===== src/rtl/wb_read_cache.sv =====
// wb_read_cache: direct-mapped, byte-wide, write-through read cache for wb2spi.
// Define WB_READ_CACHE_WRITE_ALLOCATE_EN to allocate lines on write miss.
module wb_read_cache #(
    parameter int LINES = 16
) (
    input  logic        clk_i,
    input  logic        rst_ni,
    input  logic        flush_i,
    input  logic        s_cyc_i,
    input  logic        s_stb_i,
    input  logic [22:0] s_adr_i,
    input  logic        s_we_i,
    input  logic [7:0]  s_dat_i,
    output logic        s_ack_o,
    output logic        s_err_o,
    output logic        s_rty_o,
    output logic [7:0]  s_dat_o,
    output logic        m_cyc_o,
    output logic        m_stb_o,
    output logic [22:0] m_adr_o,
    output logic        m_we_o,
    output logic [7:0]  m_dat_o,
    input  logic        m_ack_i,
    input  logic        m_err_i,
    input  logic [7:0]  m_dat_i
);

    localparam int IDX_W = $clog2(LINES);
    localparam int TAG_W = 23 - IDX_W;

    typedef enum logic [1:0] {IDLE, FILL, WRITE} state_t;

    state_t state_q, state_d;

    logic [LINES-1:0] valid_q;
    logic [TAG_W-1:0] tag_q [LINES];
    logic [7:0]       data_q [LINES];

    logic             abort_q, abort_d;
    logic             fl_q, fl_d;
    logic             ack_d, err_d, cyc_d, we_d;
    logic [7:0]       sdat_d, mdat_d;
    logic [22:0]      adr_d;

    logic             wr_en, wr_valid, inv_en;
    logic [IDX_W-1:0] wr_idx;
    logic [TAG_W-1:0] wr_tag;
    logic [7:0]       wr_dat;

    logic [IDX_W-1:0] s_idx;
    logic [TAG_W-1:0] s_tag;
    logic             req, rd_hit, wr_hit, live;

    assign s_rty_o = 1'b0;
    assign m_stb_o = m_cyc_o;

    assign s_idx  = s_adr_i[IDX_W-1:0];
    assign s_tag  = s_adr_i[22:IDX_W];
    assign wr_idx = m_adr_o[IDX_W-1:0];
    assign wr_tag = m_adr_o[22:IDX_W];

    assign req    = s_cyc_i & s_stb_i & ~s_ack_o & ~s_err_o;
    assign rd_hit = valid_q[s_idx] && (tag_q[s_idx] == s_tag) && !flush_i;
    assign wr_hit = valid_q[wr_idx] && (tag_q[wr_idx] == wr_tag);
    // upstream still waiting: cycle held now and never dropped since issue
    assign live   = s_cyc_i & ~abort_q;

    always_comb begin
        state_d  = state_q;
        ack_d    = 1'b0;
        err_d    = 1'b0;
        sdat_d   = s_dat_o;
        cyc_d    = m_cyc_o;
        we_d     = m_we_o;
        adr_d    = m_adr_o;
        mdat_d   = m_dat_o;
        abort_d  = abort_q;
        fl_d     = fl_q;
        wr_en    = 1'b0;
        wr_valid = 1'b0;
        wr_dat   = m_dat_i;
        inv_en   = 1'b0;
        unique case (state_q)
            IDLE: begin
                if (req) begin
                    if (!s_we_i && rd_hit) begin
                        ack_d  = 1'b1;
                        sdat_d = data_q[s_idx];
                    end else begin
                        cyc_d   = 1'b1;
                        we_d    = s_we_i;
                        adr_d   = s_adr_i;
                        abort_d = 1'b0;
                        fl_d    = 1'b0;
                        if (s_we_i) begin
                            mdat_d  = s_dat_i;
                            state_d = WRITE;
                        end else begin
                            state_d = FILL;
                        end
                    end
                end
            end
            FILL: begin
                abort_d = abort_q | ~s_cyc_i;
                fl_d    = fl_q | flush_i;
                if (m_err_i) begin
                    err_d   = live;
                    cyc_d   = 1'b0;
                    state_d = IDLE;
                end else if (m_ack_i) begin
                    wr_en    = 1'b1;
                    wr_valid = ~fl_q;
                    ack_d    = live;
                    sdat_d   = m_dat_i;
                    cyc_d    = 1'b0;
                    state_d  = IDLE;
                end
            end
            WRITE: begin
                abort_d = abort_q | ~s_cyc_i;
                wr_dat  = m_dat_o;
                if (m_err_i) begin
                    inv_en  = 1'b1;
                    err_d   = live;
                    cyc_d   = 1'b0;
                    we_d    = 1'b0;
                    state_d = IDLE;
                end else if (m_ack_i) begin
`ifdef WB_READ_CACHE_WRITE_ALLOCATE_EN
                    wr_en = 1'b1;
`else
                    wr_en = wr_hit;
`endif
                    wr_valid = 1'b1;
                    ack_d    = live;
                    cyc_d    = 1'b0;
                    we_d     = 1'b0;
                    state_d  = IDLE;
                end
            end
            default: state_d = IDLE;
        endcase
    end

    always_ff @(posedge clk_i or negedge rst_ni) begin
        if (!rst_ni) begin
            state_q <= IDLE;
            s_ack_o <= 1'b0;
            s_err_o <= 1'b0;
            s_dat_o <= '0;
            m_cyc_o <= 1'b0;
            m_we_o  <= 1'b0;
            m_adr_o <= '0;
            m_dat_o <= '0;
            abort_q <= 1'b0;
            fl_q    <= 1'b0;
        end else begin
            state_q <= state_d;
            s_ack_o <= ack_d;
            s_err_o <= err_d;
            s_dat_o <= sdat_d;
            m_cyc_o <= cyc_d;
            m_we_o  <= we_d;
            m_adr_o <= adr_d;
            m_dat_o <= mdat_d;
            abort_q <= abort_d;
            fl_q    <= fl_d;
        end
    end

    // flush is applied last so it beats a same-cycle fill or allocate
    always_ff @(posedge clk_i or negedge rst_ni) begin
        if (!rst_ni) begin
            valid_q <= '0;
        end else begin
            if (wr_en) valid_q[wr_idx] <= wr_valid;
            if (inv_en) valid_q[wr_idx] <= 1'b0;
            if (flush_i) valid_q <= '0;
        end
    end

    always_ff @(posedge clk_i) begin
        if (wr_en) begin
            tag_q[wr_idx]  <= wr_tag;
            data_q[wr_idx] <= wr_dat;
        end
    end

endmodule


===== config.mk =====
export PLATFORM = ihp-sg13g2
export DESIGN_NAME = wb_read_cache
export DESIGN_NICKNAME = d
export VERILOG_FILES = /design/src/rtl/wb_read_cache.sv
export SDC_FILE = /design/constraint.sdc
export NUM_CORES = 1
export LEC_CHECK = 0
export ABC_AREA = 0
export BUFFER_PORTS_ARGS = -buffer_cell sg13g2_buf_2
export CORE_UTILIZATION = 32
export CTS_CLUSTER_SIZE = 6
export DETAILED_ROUTE_END_ITERATION = 10
export PLACE_DENSITY_LB_ADDON = 0.05
export SYNTH_ARGS = -nofsm -noshare
export SYNTH_HDL_FRONTEND = slang
export SYNTH_SLANG_ARGS = --single-unit

===== constraint.sdc =====
create_clock -name clk_i -period 4.3 [get_ports clk_i]
set_input_delay 0.86 -clock clk_i [delete_from_list [all_inputs] [get_ports clk_i]]
set_output_delay 0.86 -clock clk_i [all_outputs]
set_load 0.1 [all_outputs]

==> out/results.tsv, run 1 <==
metric	value	unit
path_delay_family	buffers and inverters	
avgSynthCellArea	26.92	µm²
drv_fanout	1	
crit_path_frequent_cell	sg13g2_buf_1	
die_h	430.4	µm
hold_buffers	0	
antenna_found_initial	0	
setup_ws_pre_cts	0.1159	ns
slowest_delay	0.81	ns
setup_viol	0	
wirelength_metal2	63410	µm
status	finished with violations	
clock.fmax	258.3	MHz
setup.worst_path.end_class	flip-flop	
io-pin-count	92	
routed_wirelength	124100	µm
num-nets-final	2601	
ant_cells	0	
wire_per_inst	48.38	µm
violated_checks	fanout limit	
synth_largest_area_cell	sg13g2_dfrbpq_1	
synth.yosys.seq_area_share	48.48	%
detail_route.iter0.violations	809	
path_cells	buf_1 -> buf_1 -> buf_1 -> buf_1 -> nand2b_1 -> nand3_1 -> mux4_1 -> and3_1 -> o21ai_1 -> or4_1 -> nor4_2 -> buf_8 -> buf_1 -> o21ai_1 -> buf_4 -> mux2_1	
timing_worst_slew_pin_value	1.035	ns
fin_util	36.99	%
rows	104	
arrival	4.09	ns
die_w	430.4	µm
core-area	0.1553	mm²
critPathSlowestCell	sg13g2_o21ai_1	
place.gp.congestion	0.4686	
floorplan.initialDensity	32.21	%
io_buffer_count	90	
tapCellCount	0	
route.metal3.wl	59240	µm
via_count	16710	
synth_top_cell_area_share	48.48	%
cells_after_synthesis	1858	
detail-route-antenna-nets	0	
cp.buffers_inverters	7	
hold_viol_final	0	
postPlaceCellArea	0.05219	mm²
synthToLayoutAreaGrowth	14.85	%
first_pass_grt_wire_length	172700	µm
vdd_drop_max	0.002625	V
global_route.usage.total	8.668	%
max_slew_violation_total_from_the_final_report	0	
synth_cell_type_count	39	
hp-class	flip-flop to flip-flop	
synth-xor-area-share	1.451	%
power.combinational.fraction	15.6	%
synth_compound_gate_area_share	1.402	%
dp_hpwl	93380	µm
switchingPower	3.244	mW
power.share.switching	21.33	%
proportion_of_synthesized_area_in_mux_cells	35.96	%
power.internal	11.96	mW
power_density	264.7	mW/mm²
synth-main-ff-cell	sg13g2_dfrbpq_1	
total_of_flip_flops_plus_latches_after_synthesis	495	
drt-vias-per-instance	6.512	
yosys-top-cells-area	sg13g2_dfrbpq_1, sg13g2_mux2_1, sg13g2_mux4_1, sg13g2_buf_16, sg13g2_buf_8	
finalSetupTns	0	ns
worst_slew_slack_as_a_fraction_of_its_limit	58.71	%
cts_num_sinks	495	
final_design_area_no_fill	0.05745	mm²
combinational_family_with_the_most_area_after_synthesis	multiplexers	
global_route.overflow_total	0	
clock_tree_from_tritoncts	done	
clock_transition_at_the_registers_of_the_reported_paths	0.02	ns
grt_pass1_vias	18490	
insertion_delay	0.35	ns
h-tree-depth	4	
period_share	90.04	%
residual_drc	0	
power.clock.fraction	36.3	%
power.sequential.fraction	48.1	%
yosys.area_share.simple	4.520	%
numCtsBuffers	100	
cts-root-to-sink-buffers	3	
crit_type	flip-flop to flip-flop	
critical_path.startpoint_type	flip-flop	
setup_slack	0.4281	ns
drt-pass1-iter-count	4	
synthesis.area	0.05002	mm²
drv_cap	0	
die-area	0.1852	mm²
clock-skew-final	0.01017	ns
crit_path_max_fanout	7	
grt_max_degree	17	
period_minus_slack	3.872	ns
synth.yosys.warnings	1	
dr_wl_metal4	1497	µm
cts_root_buffer	sg13g2_buf_16	
ratio_of_cells_with_drive_above_1_in_the_final_layout	11.34	%
critical_path_required	4.52	ns
grt_setup_unrepaired	false	
power.static_leakage	6510	nW
==> cell families (layout without fill, tap and decap cells) <==
family / Yosys count / in the layout
XOR/XNOR: 50 / 50
AND/OR/NAND/NOR: 236 / 236
buffers and inverters: 226 / 503
AO/OA/AOI/OAI: 69 / 69
other: 2 / 433
flip-flops: 495 / 495
multiplexers: 780 / 780
==> cells in the mapped netlist (12+ instances only) <==
cell,n
sg13g2_mux2_1,588
sg13g2_dfrbpq_1,495
sg13g2_mux4_1,192
sg13g2_buf_1,85
sg13g2_buf_8,46
sg13g2_nand3_1,43
sg13g2_nor2_1,42
sg13g2_buf_16,40
sg13g2_o21ai_1,30
sg13g2_xnor2_1,25
sg13g2_xor2_1,25
sg13g2_buf_4,22
sg13g2_nand3b_1,22
sg13g2_nand2_1,21
sg13g2_a22oi_1,20
sg13g2_nand2b_1,18
sg13g2_buf_2,16
sg13g2_nor4_1,16
sg13g2_inv_1,13
sg13g2_nor2b_1,13
sg13g2_nor3_1,13
sg13g2_nor2_2,12
==> registers in the layout (all words and copies together), names as in the netlist <==
name	flops
abort_q	1
data_q	128
fl_q	1
m_adr_o	23
m_cyc_o	1
m_dat_o	8
m_we_o	1
s_ack_o	1
s_dat_o	8
s_err_o	1
state_q	2
tag_q	304
valid_q	16
==> stage by stage <==
stage	total power, mW	hold WS (ns)	instances
floorplan	9.183	0.2987	2289
global placement	9.753	0.3083	2444
detailed placement	9.752	0.3098	2444
CTS	15.29	0.3168	2558
global route	15.68	0.3230	2566
finish	15.21	0.3138	2566
==> layout by cell type, fill, tap and decap left out, types with 21 or more instances in the layout <==
cell type | Yosys | final
sg13g2_tiehi | 1 | 432
sg13g2_nor2_1 | 42 | 42
sg13g2_buf_1 | 85 | 218
sg13g2_dfrbpq_1 | 495 | 495
sg13g2_buf_2 | 16 | 136
sg13g2_nand3_1 | 43 | 43
sg13g2_xor2_1 | 25 | 25
sg13g2_o21ai_1 | 30 | 30
sg13g2_nand3b_1 | 22 | 22
sg13g2_xnor2_1 | 25 | 25
sg13g2_mux2_1 | 588 | 588
sg13g2_mux4_1 | 192 | 192
sg13g2_buf_16 | 40 | 113
sg13g2_nand2_1 | 21 | 21
==> repair_timing <==
action,CTS,global route
setup buffers,0,8
hold endpoints to repair,0,0
setup endpoints to repair,0,140
gates resized for setup,0,0
==> routing by layer <==
metal   track usage, %  share of wire [%]  vias to the layer above
Metal3           15.10                 48                      179
Metal2           19.77                 51                     8022
Metal1               -                  -                     8509
Metal5               0                  0                        -
Metal4          0.1575                1.2                        0
==> final timing paths <==
path / startpoint / end / slack (ns) / cells past startpoint
hold reg to reg: s_dat_o[6] / s_dat_o[6] / 0.31 / 1
max in group asynchronous: rst_ni / m_adr_o[19] / 2.62 / 4
hold / removal: s_dat_o[6] / s_dat_o[6] / 0.31 / 1
min in group asynchronous: rst_ni / s_dat_o[6] / 0.85 / 1
setup reg to reg: m_adr_o[0] / tag_q[14][2] / 0.43 / 16
setup / recovery: m_adr_o[0] / tag_q[14][2] / 0.43 / 16
==> power by group through the flow <==
stage	logic [mW]	registers (mW)	clock network, mW
after floorplan	1.71	7.47	0
after global placement	2.38	7.38	0
after detailed placement	2.38	7.37	0
after CTS	2.39	7.33	5.58
after global routing	2.53	7.38	5.77
final	2.37	7.31	5.53
==> layout make-up <==
class                           count  area [µm²]
Clock buffer                      114        5149
Fill cell                        9329       97850
Inverter                           17       99.79
Multi-Input combinational cell   1135       21670
Sequential cell                   495       24250
Tie cell                          433        3143
Timing Repair Buffer              372        3132
==> worst register-to-register path, stage delays in order, from the launching register on <==
cell and delay (ns):
sg13g2_dfrbpq_1 0.35, sg13g2_buf_1 0.20, sg13g2_buf_1 0.28, sg13g2_buf_1 0.28, sg13g2_buf_1 0.19, sg13g2_nand2b_1 0.10, sg13g2_nand3_1 0.09, sg13g2_mux4_1 0.21
sg13g2_and3_1 0.09, sg13g2_o21ai_1 0.14, sg13g2_or4_1 0.15, sg13g2_nor4_2 0.05, sg13g2_buf_8 0.09, sg13g2_buf_1 0.12, sg13g2_o21ai_1 0.81, sg13g2_buf_4 0.40
sg13g2_mux2_1 0.19
Power figures use the tool's default switching activity.
==> run 2: changes to the inputs <==
--- a/config.mk
+++ b/config.mk
@@ -7,6 +7,8 @@
 export LEC_CHECK = 0
 export ABC_AREA = 0
 export BUFFER_PORTS_ARGS = -buffer_cell sg13g2_buf_2
+export CORE_ASPECT_RATIO = 1.2
+export CORE_MARGIN = 20
 export CORE_UTILIZATION = 32
 export CTS_CLUSTER_SIZE = 6
 export DETAILED_ROUTE_END_ITERATION = 10
==> constraint.sdc (replaced) <==
create_clock -name clk_i -period 4.3 [get_ports clk_i]
set_input_delay 0.43 -clock clk_i [delete_from_list [all_inputs] [get_ports clk_i]]
set_output_delay 0.43 -clock clk_i [all_outputs]
set_load 0.1 [all_outputs]
==> run 2 against run 1 <==
The run still ends with fanout limit unresolved. Clock-buffer cell count unchanged. Critical path depth decreased by 2. Sequential share of layout area increased by 0.17 points. Worst setup slack improved by 0.28 ns. Non-clock buffer count decreased by 23. Critical path type unchanged. Highest routed layer is now Metal5.
==> out/results.tsv, run 2 (same netlist as run 1, synthesis figures left out) <==
metric	value	unit	change
die-area	0.1897	mm²	+2.4%
critical_path_required	4.53	ns	about the same
timing.rr.start	m_adr_o[1]		
status	finished with violations		
h-tree-depth	4		unchanged
cp.buffers_inverters	5		-2
max_slew_violation_total_from_the_final_report	0		unchanged
hold_viol_final	0		unchanged
die_h	473.1	µm	+9.9%
critical_path.startpoint_type	flip-flop		
first_pass_grt_wire_length	171700	µm	-0.59%
num-nets-final	2578		-0.88%
violated_checks	fanout limit		
drv_fanout	1		unchanged
slowest_delay	0.66	ns	-0.15 ns
cts_setup_buffers	0		unchanged
hold_buffers	0		unchanged
worst_slew_slack_as_a_fraction_of_its_limit	63.74	%	+5.0 points
cts_root_buffer	sg13g2_buf_16		
path_delay_family	buffers and inverters		
grt_pass1_vias	18250		-1.3%
clock_transition_at_the_registers_of_the_reported_paths	0.02	ns	about the same
placed_cells	2429		-0.61%
layout_commonest_cell	sg13g2_mux2_1		
critPathSlowestCell	sg13g2_o21ai_1		
cts-root-to-sink-buffers	3		unchanged
clock_tree_from_tritoncts	done		
drt-pass1-iter-count	4		unchanged
hp-class	primary input to flip-flop		
setup.worst_path.end_class	flip-flop		
global_route.usage.total	8.451	%	-0.22 points
largest_registers	tag_q: 304 flops, data_q: 128 flops, m_adr_o: 23 flops		
routed_wirelength	123400	µm	-0.58%
crit_path_max_fanout	8		+1
clock-skew-final	0.008931	ns	-0.001244 ns
rr_worst_depth	14		-2
reg_to_reg_setup_timing_slack	0.71	ns	+0.28 ns
dp_hpwl	93670	µm	+0.31%
crit-reg2reg-capture	tag_q[9][18]		
route.metal3.wl	56350	µm	-4.9%
largest-register	tag_q		
rows	113		+8.7%
layoutNonFillerInstCount	2543		-0.90%
finalSetupTns	0	ns	unchanged
vdd_drop_max	0.002930	V	+12%
ratio_of_cells_with_drive_above_1_in_the_final_layout	11.25	%	-0.094 points
report.power.total	15.21	mW	about the same
numCtsBuffers	100		unchanged
io_buffer_count	90		unchanged
core-area	0.1540	mm²	-0.85%
wire_per_inst	48.53	µm	+0.32%
path_cells	buf_8 -> buf_1 -> buf_2 -> mux4_1 -> mux2_1 -> xnor2_1 -> nand3_1 -> nand2b_1 -> o21ai_1 -> nor4_2 -> buf_1 -> o21ai_1 -> buf_1 -> mux2_1		
crit_path_frequent_cell	sg13g2_buf_1		
ant_cells	0		unchanged
cts_num_sinks	495		unchanged
io-pin-count	92		unchanged
floorplan.initialDensity	32.48	%	+0.28 points
insertion_delay	0.35	ns	about the same
timing_worst_slew_pin_value	0.9093	ns	-0.1261 ns
arrival	3.82	ns	-0.27 ns
synthToLayoutAreaGrowth	14.38	%	
grt_setup_unrepaired	false		
dr_wl_metal4	1546	µm	+3.3%
wirelength_metal2	65520	µm	+3.3%
grt_max_degree	17		unchanged
most-common-layout-cells	sg13g2_mux2_1, sg13g2_dfrbpq_1, sg13g2_tiehi		
detail-route-antenna-nets	0		unchanged
period_share	83.44	%	-6.6 points
largest_register_ff_count	304		unchanged
min_delay_worst_endpoint	m_dat_o[4]		
min_from	s_dat_i[4]		
place.gp.congestion	0.4755		+1.5%
power_density	265.9	mW/mm²	+0.44%
period_minus_slack	3.588	ns	-0.2838 ns
post_cts_resize_count	0		unchanged
setup_viol	0		unchanged
drv_cap	0		unchanged
worstHoldPathCells	2		+1
clock.fmax	278.7	MHz	+7.9%
residual_drc	0		unchanged
detail_route.iter0.violations	750		-7.3%
drt-vias-per-instance	6.565		+0.81%
die_w	400.9	µm	-6.8%
via_count	16700		-0.090%
fin_util	37.16	%	+0.16 points
crit_type	flip-flop to flip-flop		
tapCellCount	0		unchanged
power.static_leakage	6434	nW	-1.2%
global_route.overflow_total	0		unchanged
antenna_found_initial	2		+2
==> run 2: cell count changes in the layout (fill, tap and decap cells not counted) <==
cell	delta
sg13g2_buf_8	-3
sg13g2_buf_2	+1
sg13g2_buf_1	-18
sg13g2_buf_4	-3
==> run 2: stage by stage <==
step                      worst slack, ns  hold WS (ns)  area, µm²
after floorplan                     1.831        0.2987      53150
after global placement             0.4540        0.3084      52060
final                              0.7119        0.2727      57210
after detailed placement           0.4965        0.3100      52060
after global routing               0.4238        0.1653      57210
after CTS                          0.5930        0.1748      57210
==> run 2: power breakdown <==
group | internal, mW | total [mW] | switching, mW
clock | 3.82 | 5.53 | 1.70
sequential | 6.97 | 7.28 | 0.309
combinational | 1.16 | 2.40 | 1.24
==> run 2: how the worst max path moves through the flow <==
stage	end	slack [ns]	from	cells past startpoint
2_1_floorplan	tag_q[6][7]	1.83	m_adr_o[0]	14
3_3_place_gp	m_adr_o[7]	0.45	s_adr_i[1]	14
3_5_place_dp	m_adr_o[22]	0.50	s_adr_i[1]	14
4_1_cts	tag_q[9][18]	0.59	m_adr_o[1]	14
5_1_grt	tag_q[9][18]	0.42	m_adr_o[1]	14
6_report	tag_q[9][18]	0.71	m_adr_o[1]	14
==> run 2: per-layer routing <==
metal   global-route usage [%]  part of all wire (%)  up-vias
Metal1                       -                     -     8469
Metal2                   20.32                    53     8027
Metal3                   13.98                    46      197
Metal4                 0.07948                   1.3        2
Metal5                       0               0.00081        -
==> run 2: layout make-up <==
cell class | instances | area [µm²]
Fill cell | 9282 | 96770
Sequential cell | 495 | 24250
Multi-Input combinational cell | 1135 | 21670
Clock buffer | 114 | 5149
Tie cell | 433 | 3143
Timing Repair Buffer | 349 | 2896
Inverter | 17 | 99.79
==> run 3: changes to the inputs <==
==> constraint.sdc (replaced) <==
create_clock -name clk_i -period 3.65 [get_ports clk_i]
set_input_delay 0.365 -clock clk_i [delete_from_list [all_inputs] [get_ports clk_i]]
set_output_delay 0.365 -clock clk_i [all_outputs]
set_load 0.1 [all_outputs]
==> run 3 against run 2 <==
Worst hold slack lost 0.064 ns. Wire length grew 1.5%. Clock skew grew 0.0021 ns. Critical endpoint is now tag_q[5][10]. Power grew 18%. Register-to-register slack lost 0.42 ns. The run still ends with fanout limit unresolved. Largest cell class unchanged. Final cell count grew 1.3%. Global-route usage grew 0.087 points. Clock power grew 18%. Sequential cell count is the same.
==> out/results.tsv, run 3 (same netlist as run 1, synthesis figures left out) <==
metric	value	unit	change
ratio_of_cells_with_drive_above_1_in_the_final_layout	13.09	%	+1.8 points
cts_root_buffer	sg13g2_buf_16		
clock-skew-final	0.01102	ns	+0.002089 ns
setup_viol	0		unchanged
layout_commonest_cell	sg13g2_mux2_1		
grt_max_degree	17		unchanged
grt_setup_unrepaired	false		
drv_cap	0		unchanged
place.gp.congestion	0.4752		about the same
global_route.overflow_total	0		unchanged
violated_checks	fanout limit		
finalSetupTns	0	ns	unchanged
period_share	91.91	%	+8.5 points
residual_drc	0		unchanged
timing_worst_slew_pin_value	0.8132	ns	-0.09603 ns
arrival	3.58	ns	-0.24 ns
n_fill_cell	9259		-0.25%
clock.fmax	298.1	MHz	+7.0%
clock_tree_from_tritoncts	done		
most-common-layout-cells	sg13g2_mux2_1, sg13g2_dfrbpq_1, sg13g2_tiehi		
largest-register	tag_q		
drv_fanout	1		unchanged
setup.worst_path.end_class	flip-flop		
period_minus_slack	3.355	ns	-0.2332 ns
insertion_delay	0.35	ns	about the same
io-pin-count	92		unchanged
dp_hpwl	94710	µm	+1.1%
vdd_drop_max	0.007050	V	+140%
floorplan.initialDensity	32.48	%	unchanged
h-tree-depth	4		unchanged
cts_setup_buffers	0		unchanged
detail_route.iter0.violations	673		-10%
die_w	400.9	µm	unchanged
post_cts_resize_count	0		unchanged
ant_cells	0		unchanged
numCtsBuffers	100		unchanged
wire_per_inst	48.67	µm	+0.28%
worst_slew_slack_as_a_fraction_of_its_limit	67.57	%	+3.8 points
io_buffer_count	90		unchanged
drt-pass1-iter-count	4		unchanged
routed_wirelength	125300	µm	+1.5%
critical_path_required	3.88	ns	-0.65 ns
drt-vias-per-instance	6.511		-0.83%
cts-root-to-sink-buffers	3		unchanged
hp-class	primary input to flip-flop		
crit_type	flip-flop to flip-flop		
power_density	311.4	mW/mm²	+17%
rows	113		unchanged
die-area	0.1897	mm²	unchanged
core-area	0.1540	mm²	unchanged
first_pass_grt_wire_length	173000	µm	+0.74%
largest_registers	tag_q: 304 flops, data_q: 128 flops, m_adr_o: 23 flops		
antenna_found_initial	1		-1
hold_buffers	0		unchanged
tapCellCount	0		unchanged
global_route.usage.total	8.539	%	+0.087 points
status	finished with violations		
placed_cells	2461		+1.3%
crit_path_max_fanout	8		unchanged
power.static_leakage	6417	nW	-0.26%
timing.hold.ws	0.2091	ns	-0.06356 ns
cts_num_sinks	495		unchanged
hold_viol_final	0		unchanged
detail-route-antenna-nets	0		unchanged
dr_wl_metal4	1704	µm	+10%
synthToLayoutAreaGrowth	15.22	%	
clock_transition_at_the_registers_of_the_reported_paths	0.02	ns	about the same
layoutNonFillerInstCount	2575		+1.3%
grt_pass1_vias	18450		+1.1%
largest_register_ff_count	304		unchanged
route.metal3.wl	56710	µm	+0.64%
critical_path.startpoint_type	flip-flop		
max_slew_violation_total_from_the_final_report	0		unchanged
num-nets-final	2610		+1.2%
die_h	473.1	µm	unchanged
via_count	16770		+0.42%
wirelength_metal2	66910	µm	+2.1%
## run 3: metrics by stage
step	power [mW]	cell area (µm²)	utilization, %	setup slack, ns
after global routing	18.49	57630	37.43	0.01964
after global placement	11.50	52480	34.08	0.1365
after CTS	18.05	57630	37.43	0.2338
after detailed placement	11.51	52480	34.08	0.2267
after floorplan	10.82	53150	-	1.181
final	17.94	57630	37.43	0.2951
## run 3: critical path, stage by stage, from the launching register on
cell and delay (ns):
sg13g2_dfrbpq_1 0.40, sg13g2_buf_4 0.25, sg13g2_buf_1 0.27, sg13g2_mux2_1 0.22, sg13g2_mux4_1 0.24, sg13g2_xnor2_1 0.12
sg13g2_and4_1 0.11, sg13g2_o21ai_1 0.22, sg13g2_nor4_2 0.17, sg13g2_o21ai_1 0.66, sg13g2_buf_4 0.38, sg13g2_mux2_1 0.19
## run 3: worst paths after layout
| path | slack, ns | endpoint | startpoint | depth (start not counted) |
|---|---|---|---|---|
| worst min register to register | 0.31 | data_q[1][5] | data_q[1][5] | 1 |
| min in group asynchronous | 0.41 | valid_q[10] | rst_ni | 1 |
| max in group asynchronous | 2.35 | abort_q | rst_ni | 4 |
| worst max register to register | 0.30 | tag_q[5][10] | m_adr_o[0] | 11 |
| worst min-delay path | 0.21 | m_dat_o[5] | s_dat_i[5] | 2 |
| worst max-delay path | 0.30 | tag_q[5][10] | m_adr_o[0] | 11 |
## run 3: power breakdown
part,internal [mW],switching (mW)
sequential,8.21,0.369
clock,4.50,2.01
combinational,1.38,1.46
total,14.1,3.84
## run 3: metal layers
layer	vias to the layer above	track usage, %	part of all wire [%]
Metal2	8056	20.68	53
Metal4	0	0.05961	1.4
Metal1	8503	-	-
Metal5	-	0	0
Metal3	206	14.03	45
## run 3: cell type report
| cell class | count | area (µm²) | share of cell area [%] |
|---|---|---|---|
| Timing Repair Buffer | 381 | 3315 | 5.752 |
| Clock buffer | 114 | 5149 | 8.935 |
| Sequential cell | 495 | 24250 | 42.08 |
| Multi-Input combinational cell | 1135 | 21670 | 37.61 |
| Inverter | 17 | 99.79 | 0.1732 |
| Tie cell | 433 | 3143 | 5.453 |
